`config.mk`:
```
export PLATFORM = asap7
export DESIGN_NAME = traffic_light_monitor
export DESIGN_NICKNAME = d
export VERILOG_FILES = /design/src/rtl/traffic_light_monitor.sv
export SDC_FILE = /design/constraint.sdc
export NUM_CORES = 1
export LEC_CHECK = 0
export ABC_AREA = 1
export BUFFER_PORTS_ARGS = -buffer_cell BUFx4_ASAP7_75t_R
export CAP_MARGIN = 20
export CELL_PAD_IN_SITES_DETAIL_PLACEMENT = 1
export CELL_PAD_IN_SITES_GLOBAL_PLACEMENT = 2
export CORE_MARGIN = 0.75
export CORE_UTILIZATION = 40
export CORNER = TC
export CTS_BUF_LIST = BUFx8_ASAP7_75t_R
export DETAILED_ROUTE_END_ITERATION = 6
export GPL_TIMING_DRIVEN = 0
export PLACE_DENSITY = 0.81
export SYNTH_ARGS = -nofsm -noshare
export SYNTH_HDL_FRONTEND = slang
export SYNTH_SLANG_ARGS = --single-unit
```
`constraint.sdc`:
```
# times in ps, capacitances in fF
create_clock -name clk -period 860 [get_ports clk]
set_input_delay 43 -clock clk [delete_from_list [all_inputs] [get_ports clk]]
set_output_delay 43 -clock clk [all_outputs]
set_load 5 [all_outputs]
```
`src/rtl/traffic_light_monitor.sv`:
```
// Protocol checker for a two-direction traffic light: tracks each direction's lamp
// phase and flags encoding, conflict, ordering and phase-duration violations.
module traffic_light_monitor #(
    parameter int unsigned YELLOW_LEN = 5,
    parameter int unsigned MIN_GREEN  = 10,
    parameter int unsigned CNT_W      = 8,
    parameter int unsigned ERR_CNT_W  = 8
) (
    input  logic                 clk,
    input  logic                 reset_n,
    input  logic                 enable,
    input  logic                 clear_err,
    input  logic                 Ga,
    input  logic                 Ya,
    input  logic                 Ra,
    input  logic                 Gb,
    input  logic                 Yb,
    input  logic                 Rb,
    output logic                 err,
    output logic [2:0]           err_code,
    output logic                 err_pulse,
    output logic [ERR_CNT_W-1:0] err_count
);

    typedef enum logic [1:0] {PH_G, PH_Y, PH_R} phase_e;

    typedef enum logic [2:0] {
        ERR_NONE       = 3'd0,
        ERR_ENCODING   = 3'd1,
        ERR_CONFLICT   = 3'd2,
        ERR_ORDER      = 3'd3,
        ERR_YELLOW_LEN = 3'd4,
        ERR_MIN_GREEN  = 3'd5
    } err_code_e;

    typedef struct packed {
        phase_e           phase;
        logic             prev_valid;
        logic             partial;
        logic [CNT_W-1:0] run;
    } dir_state_t;

    localparam logic [CNT_W-1:0]     YEL_LEN_C   = CNT_W'(YELLOW_LEN);
    localparam logic [CNT_W-1:0]     MIN_GREEN_C = CNT_W'(MIN_GREEN);
    localparam logic [CNT_W-1:0]     RUN_ONE     = CNT_W'(1);
    localparam logic [ERR_CNT_W-1:0] ERR_ONE     = ERR_CNT_W'(1);

    // Input sample stage: lamps are registered first, so checks see the previous edge's sample.
    logic [1:0][2:0]      lamps_q;
    logic                 sample_en_q;

    dir_state_t           dir_q [2];
    dir_state_t           dir_d [2];
    logic                 legal [2];
    phase_e               cur   [2];
    logic [5:1]           viol;
    logic                 viol_any;
    logic [2:0]           first_code;

    logic                 err_q, err_d;
    logic [2:0]           err_code_q, err_code_d;
    logic                 err_pulse_q, err_pulse_d;
    logic [ERR_CNT_W-1:0] err_count_q, err_count_d;

    always_comb begin
        for (int d = 0; d < 2; d++) begin
            legal[d] = (lamps_q[d] == 3'b100) || (lamps_q[d] == 3'b010) || (lamps_q[d] == 3'b001);
            cur[d]   = lamps_q[d][2] ? PH_G : (lamps_q[d][1] ? PH_Y : PH_R);
        end
    end

    // NOTE: every combinational output gets a default first so no path can infer a latch.
    always_comb begin
        dir_d = dir_q;
        viol  = '0;
        for (int d = 0; d < 2; d++) begin
            if (!sample_en_q) begin
                dir_d[d].prev_valid = 1'b0;
            end else if (!legal[d]) begin
                viol[ERR_ENCODING]  = 1'b1;
                dir_d[d].prev_valid = 1'b0;
            end else if (!dir_q[d].prev_valid) begin
                // Resync: history is unknown, so duration/order checks wait for a clean change.
                dir_d[d].phase      = cur[d];
                dir_d[d].prev_valid = 1'b1;
                dir_d[d].partial    = 1'b1;
                dir_d[d].run        = RUN_ONE;
            end else if (cur[d] == dir_q[d].phase) begin
                if (dir_q[d].run != '1) begin
                    dir_d[d].run = dir_q[d].run + RUN_ONE;
                end
                if (!dir_q[d].partial && cur[d] == PH_Y && dir_q[d].run == YEL_LEN_C) begin
                    viol[ERR_YELLOW_LEN] = 1'b1;
                end
            end else begin
                dir_d[d].phase   = cur[d];
                dir_d[d].partial = 1'b0;
                dir_d[d].run     = RUN_ONE;
                if (!dir_q[d].partial) begin
                    if (!((dir_q[d].phase == PH_G && cur[d] == PH_Y) ||
                          (dir_q[d].phase == PH_Y && cur[d] == PH_R) ||
                          (dir_q[d].phase == PH_R && cur[d] == PH_G))) begin
                        viol[ERR_ORDER] = 1'b1;
                    end
                    if (dir_q[d].phase == PH_Y && dir_q[d].run < YEL_LEN_C) begin
                        viol[ERR_YELLOW_LEN] = 1'b1;
                    end
                    if (dir_q[d].phase == PH_G && cur[d] == PH_Y && dir_q[d].run < MIN_GREEN_C) begin
                        viol[ERR_MIN_GREEN] = 1'b1;
                    end
                end
            end
        end
        if (sample_en_q && legal[0] && legal[1] && cur[0] != PH_R && cur[1] != PH_R) begin
            viol[ERR_CONFLICT] = 1'b1;
        end
    end

    always_comb begin
        first_code = ERR_NONE;
        for (int c = 5; c >= 1; c--) begin
            if (viol[c]) begin
                first_code = 3'(c);
            end
        end
        viol_any = |viol;

        err_d       = err_q;
        err_code_d  = err_code_q;
        err_count_d = err_count_q;
        err_pulse_d = viol_any;
        if (clear_err) begin
            // A violation landing on the clearing edge survives the clear.
            err_d       = viol_any;
            err_code_d  = viol_any ? first_code : ERR_NONE;
            err_count_d = viol_any ? ERR_ONE : '0;
        end else if (viol_any) begin
            err_d = 1'b1;
            if (!err_q) begin
                err_code_d = first_code;
            end
            if (err_count_q != '1) begin
                err_count_d = err_count_q + ERR_ONE;
            end
        end
    end

    // NOTE: state registers use non-blocking assignments only; all next-state math lives above.
    always_ff @(posedge clk) begin
        if (!reset_n) begin
            lamps_q     <= '0;
            sample_en_q <= 1'b0;
            for (int d = 0; d < 2; d++) begin
                dir_q[d] <= '0;
            end
            err_q       <= 1'b0;
            err_code_q  <= ERR_NONE;
            err_pulse_q <= 1'b0;
            err_count_q <= '0;
        end else begin
            lamps_q     <= {{Gb, Yb, Rb}, {Ga, Ya, Ra}};
            sample_en_q <= enable;
            dir_q       <= dir_d;
            err_q       <= err_d;
            err_code_q  <= err_code_d;
            err_pulse_q <= err_pulse_d;
            err_count_q <= err_count_d;
        end
    end

    assign err       = err_q;
    assign err_code  = err_code_q;
    assign err_pulse = err_pulse_q;
    assign err_count = err_count_q;

endmodule
```
==> reports/metrics.yaml, run 1 <==
synth:
  yosysWarnings: 1
  synth_nets: 383
  synth_area_um2: 44.4
  seq_area_frac_synth: 0.289
  syn_area_per_cell_um2: 0.119
  yosysUniqueCellTypes: 34
  netlist_instances: 373
  synth_seq_cells: 44
timing:
  final.period_utilization: 0.422
  hold_viol: 0
  fin_setup_tns_ps: 0
  setup_viol: 0
  layout_min_cycle_time_ps: 363
  timing.hold.ws_ps: 20.1
  slew_violations: 0
  fmax_mhz: 2750
  skew_ps: 2.64
  slew-limit-headroom: 0.763
  tightest_slew_ps: 75.9
  rsz0062_at_grt: "no"
setup_path:
  r2r_cells: 11
  cpMaxStageDelayCell: "DFFHQNx1"
  cp.required_ps: 898
  start_kind: "register"
  critPathCapture: "err_count[6]"
  path_max_fanout: 6
  cp_num_buf_inv: 2
  crit_path_end_kind: "register"
  crit_path_start: "lamps_q[1]"
  r2r_end: "err_count[6]"
  r2r_slack_ps: 497
  crit_chain: "INVx3 > AOI21x1 > AOI21x1 > NAND3x2 > INVx2 > NAND2x1 > AOI21x1 > AOI21x1 > AOI21x1 > AO21x1 > NOR2x2"
  crit_family: "compound AO/OA/AOI/OAI gates"
  worstSetupPathType: "reg -> reg"
  crit_arrival_ps: 401
  cp_common_cell: "AOI21x1"
  crit_cells: 11
  worstReg2RegStart: "lamps_q[1]"
  max_stage_delay_ps: 82
finish:
  seqCellArea_um2: 12.8
  final_common_cell: "INVx1"
  final_cells: 477
  final_area_um2: 49.7
  fill_cells: 740
  drive_gt1_frac: 0.274
  antenna_cells: 0
  layout.nets: 411
  syn2layout_area_growth_pct: 12.0
  multi_input_area_um2: 27.4
  final_util: 0.463
  layout_common_cells: "INVx1 (57), DFFHQNx1 (44), NOR2x1 (33)"
clock_tree:
  cts.sinks: 44
  hold_buffers: 0
  clk_latency_ps: 49
  cts-root-buf: "BUFx8"
  numCtsBuffers: 5
  clkTransAtPathRegs_ps: 17
  cts.repair.resized: 0
  cts_setup_buffers: 0
  cts_tree: "done"
  clockBufferDepth: 2
  h-tree-depth: 2
pwr:
  p_int_mw: 0.0954
  pwr-share-clk: 0.299
  ir_drop_mv: 0.965
  pwr-share-seq: 0.475
  switching_share: 0.303
  p_comb_frac: 0.226
  p_sw_mw: 0.0416
  cellPowerDensity_mw_per_mm2: 2760
  p_leak_nw: 44.0
drt:
  wl_m2_um: 343
  drtPass1Iterations: 2
  vias: 2947
  dr_wl_m3_um: 397
  vias_per_cell: 6.18
  wl_m4_um: 23
  routed_wl_um: 782
  wl_per_cell_um: 1.64
  drt_iter0_drc: 35
  drc: 0
  antenna_left: 0
worst_hold_path:
  hold_class: "in -> reg"
global_routing:
  grt_pass1_wl_um: 1350
  grt_max_degree: 13
  overflow: 0
  grt_pass1_vias: 3026
  grt_use_total: 0.0701
floorplan:
  dieArea_um2: 145
  io_pins: 23
  dieHeight_um: 12.0
  start_util: 0.413
  die_w_um: 12.0
  num_rows: 38
  core_um2: 107
placed_design:
  dp.cells: 470
  portBuffers: 21
  placed_cell_area_um2: 48.7
  gp_congestion: 0.542
  dp_hpwl_um: 631
outcome:
  status: "completed"
job:
  max_cap_viol_count: 0
[state kept, by name, summed over array words and instances, names as in the netlist]
signal and flops:
err_count 8, err 1, err_code 3, dir_q 24
sample_en_q 1, lamps_q 6, err_pulse 1
[metrics by stage]
stage          setup WS (ps)  power (mW)
4_1_cts                  493       0.138
3_3_place_gp             490      0.0984
3_5_place_dp             489      0.0985
5_1_grt                  479       0.142
6_report                 497       0.137
2_1_floorplan            520      0.0938
[power groups by stage]
stage / registers [mW] / clock network [mW] / logic [mW]
6_report: 0.0651 / 0.0409 / 0.0310
5_1_grt: 0.0651 / 0.0442 / 0.0328
4_1_cts: 0.0651 / 0.0417 / 0.0314
3_5_place_dp: 0.0672 / 0 / 0.0313
3_3_place_gp: 0.0672 / 0 / 0.0312
2_1_floorplan: 0.0670 / 0 / 0.0268
[cell families (layout without fill, tap and decap cells)]
| kind of cell | count (synthesis) | count (layout) | synth area share |
|---|---|---|---|
| flops | 44 | 44 | 0.289 |
| buf+inv | 78 | 106 | 0.0933 |
| xor+xnor | 10 | 10 | 0.0361 |
| simple gates | 144 | 144 | 0.340 |
| compound gates | 97 | 97 | 0.241 |
[worst register-to-register path, stage by stage (launching register included)]
cell,delay [ps]
DFFHQNx1,82
INVx3,25
AOI21x1,17
AOI21x1,26
NAND3x2,33
INVx2,15
NAND2x1,17
AOI21x1,21
AOI21x1,33
AOI21x1,34
AO21x1,39
NOR2x2,11
[cells in the mapped netlist, drive strengths merged]
cell    number  share of area
AND2        21          0.043
AND3        20          0.042
AND4         2         0.0046
AND5         1         0.0026
AO21        22          0.043
AO32         2         0.0053
AOI21       30          0.079
AOI211       2         0.0079
BUF         12          0.024
DFFHQN      44           0.29
INV         66          0.070
NAND2       35          0.081
NAND3       13          0.050
NOR2        40          0.088
NOR3         3          0.011
OA21         8          0.018
OA211        3         0.0079
OAI21       29          0.076
OAI22        1         0.0033
OR2          1         0.0020
OR3          5         0.0099
OR4          3         0.0069
XNOR2        1         0.0036
XOR2         9          0.033
[metal layers]
metal,share of wire,GRT usage
M2,0.44,0.155
M3,0.51,0.149
M4,0.029,0.0174
M5,0.022,0.0169
M7,0,0
M6,0,0
[worst min path at each step]
stage | start | end | cells after the start
2_1_floorplan | Ra | lamps_q[0] | 1
3_3_place_gp | err_count[7] | err_count[7] | 1
3_5_place_dp | err_count[7] | err_count[7] | 1
4_1_cts | enable | sample_en_q | 2
5_1_grt | enable | sample_en_q | 2
6_report | enable | sample_en_q | 2
[final cells by class]
cell class	instances	share of cell area
Inverter	66	0.0622
Multi-Input combinational cell	251	0.551
Tap cell	76	0.0446
Clock inverter	2	0.00205
Sequential cell	44	0.258
Buffer	12	0.0211
Clock buffer	5	0.0176
Timing Repair Buffer	21	0.0431
(Power assumes the default switching activity.)
==> inputs of run 2 (changes only) <==
clock period = 350 ps   (was 860 ps; I/O delays follow)
==> reports/metrics.yaml, run 2 (synthesis gave the netlist of run 1 again) <==
finish:
  regMostFlops: "dir_q"
  layout.nets: 429  # +4.4%
  largest_register_ffs: 24  # unchanged
  syn2layout_area_growth_pct: 15.7
  drive_gt1_frac: 0.313  # +0.0383
  antenna_cells: 0  # unchanged
  final_common_cell: "INVx1"
  seqCellArea_um2: 12.8  # +0.11%
  final_cells: 495  # +3.8%
  layout_common_cells: "INVx1 (56), DFFHQNx1 (43), NOR2x1 (32)"
  multi_input_area_um2: 27.5  # +0.21%
  fill_cells: 752  # +1.6%
placed_design:
  gp_congestion: 0.542  # unchanged
  dp.cells: 470  # unchanged
  dp_slack_ps: -21.3  # -510 ps
  dp_hpwl_um: 631  # unchanged
  portBuffers: 21  # unchanged
timing:
  skew_ps: 2.65  # +0.00855 ps
  hold_viol: 0  # unchanged
  slew-limit-headroom: 0.793  # +0.0299
  tightest_slew_ps: 66.4  # -9.55 ps
  layout_min_cycle_time_ps: 337  # -26.0 ps
  slew_violations: 0  # unchanged
  setup_viol: 0  # unchanged
  fin_setup_tns_ps: 0  # unchanged
  fmax_mhz: 2970  # +7.7%
  final.period_utilization: 0.964  # +0.541
  setup_ws_ps: 12.8  # -484 ps
drt:
  drtPass1Iterations: 2  # unchanged
  vias_per_cell: 6.13  # -0.73%
  dr_wl_m3_um: 408  # +2.8%
  drt_iter0_drc: 46  # +31%
  drc: 0  # unchanged
  vias: 3036  # +3.0%
  routed_wl_um: 794  # +1.5%
  antenna_left: 0  # unchanged
  wl_m4_um: 21  # -8.7%
  wl_m2_um: 346  # +0.87%
  wl_per_cell_um: 1.60  # -2.2%
floorplan:
  die_w_um: 12.0  # unchanged
  num_rows: 38  # unchanged
  start_util: 0.413  # unchanged
  io_pins: 23  # unchanged
  dieArea_um2: 145  # unchanged
  core_um2: 107  # unchanged
  dieHeight_um: 12.0  # unchanged
setup_path:
  critPathCapture: "err_count[6]"
  crit_path_end_kind: "register"
  r2r_end: "err_count[6]"
  worstSetupPathType: "reg -> reg"
  cp.required_ps: 388  # -510 ps
  path_max_fanout: 5  # -1
  crit_path_start: "lamps_q[1]"
  worstReg2RegStart: "lamps_q[1]"
  r2r_slack_ps: 13  # -484 ps
  r2r_cells: 12  # +1
  crit_arrival_ps: 375  # -26 ps
  start_kind: "register"
clock_tree:
  clkTransAtPathRegs_ps: 15  # -2 ps
  h-tree-depth: 2  # unchanged
  numCtsBuffers: 5  # unchanged
  clockBufferDepth: 2  # unchanged
  clk_latency_ps: 49  # about the same
  cts_tree: "done"
  cts.sinks: 44  # unchanged
  cts-root-buf: "BUFx8"
global_routing:
  grt_max_degree: 13  # unchanged
  grt_pass1_wl_um: 1360  # +0.74%
  grt_use_total: 0.0704  # +0.000287
  grt_pass1_vias: 3073  # +1.6%
  overflow: 0  # unchanged
worst_hold_path:
  min_from: "Ya"
  hold_class: "in -> reg"
job:
  max_cap_viol_count: 0  # unchanged
pwr:
  cellPowerDensity_mw_per_mm2: 6670  # +140%
  finalPower_mw: 0.342  # +150%
  p_leak_nw: 46.3  # +5.3%
  ir_drop_mv: 2.38  # +150%
outcome:
  status: "completed"
==> run 2: changes by cell type in the layout (fill, tap and decap cells not counted), sizes merged <==
cell  change
BUF      +18
==> run 2: metal layers <==
metal  track usage  part of all wire  vias up
M5          0.0174             0.023        0
M1               -                 -     1291
M7               0                 0        -
M3           0.150              0.51       54
M6               0                 0        0
M2           0.156              0.44     1668
M4          0.0168             0.026       23
==> run 2: worst max-delay path, cell delays in order, from the launching register on <==
cell      delay, ps
DFFHQNx2         75
BUFx3            29
NAND2x2          17
XOR2x2           33
NAND2x2          21
NOR2x2           20
NOR3x1           23
OAI21x1          18
NAND2x2          25
NOR2x2           19
NAND2x1          16
OAI21x1          16
NOR2x2           13
==> run 2: power breakdown <==
group          switching (mW)  leakage (nW)  total [mW]  internal, mW
Combinational          0.0479          35.2      0.0815        0.0336
Clock                  0.0509          1.27       0.101        0.0501
Sequential            0.00501          9.81       0.160         0.155
==> run 2: stage by stage <==
step / util / instance area [um^2] / hold slack, ps
floorplan: - / 44.4 / 23.5
global placement: 0.453 / 48.7 / 48.0
detailed placement: 0.453 / 48.7 / 48.1
CTS: 0.470 / 50.5 / 9.68
global route: 0.478 / 51.3 / 9.22
finish: 0.478 / 51.3 / 10.5
==> run 2: worst min path at each step <==
stage / to / cells after the start / slack, ps
2_1_floorplan: lamps_q[0] / 1 / 24
3_3_place_gp: lamps_q[4] / 2 / 48
3_5_place_dp: lamps_q[5] / 2 / 48
4_1_cts: lamps_q[1] / 3 / 10
5_1_grt: sample_en_q / 3 / 9
6_report: lamps_q[1] / 3 / 11
==> run 2: final cells by class <==
type,count,share of cell area
multi-input cells,251,0.535
well taps,76,0.0432
clock buffers,5,0.0170
clock inverters,2,0.00199
plain buffers,12,0.0204
inverters,66,0.0605
flip-flops and latches,44,0.250
repair buffers,39,0.0716
==> run 2: what timing repair did <==
item                                    CTS  global route
hold buffers                              7             0
endpoints found under the setup margin    8             9
resized for setup                         1             2
endpoints found under the hold margin     7             0
setup buffers                             3             8
pin swaps                                 1             7
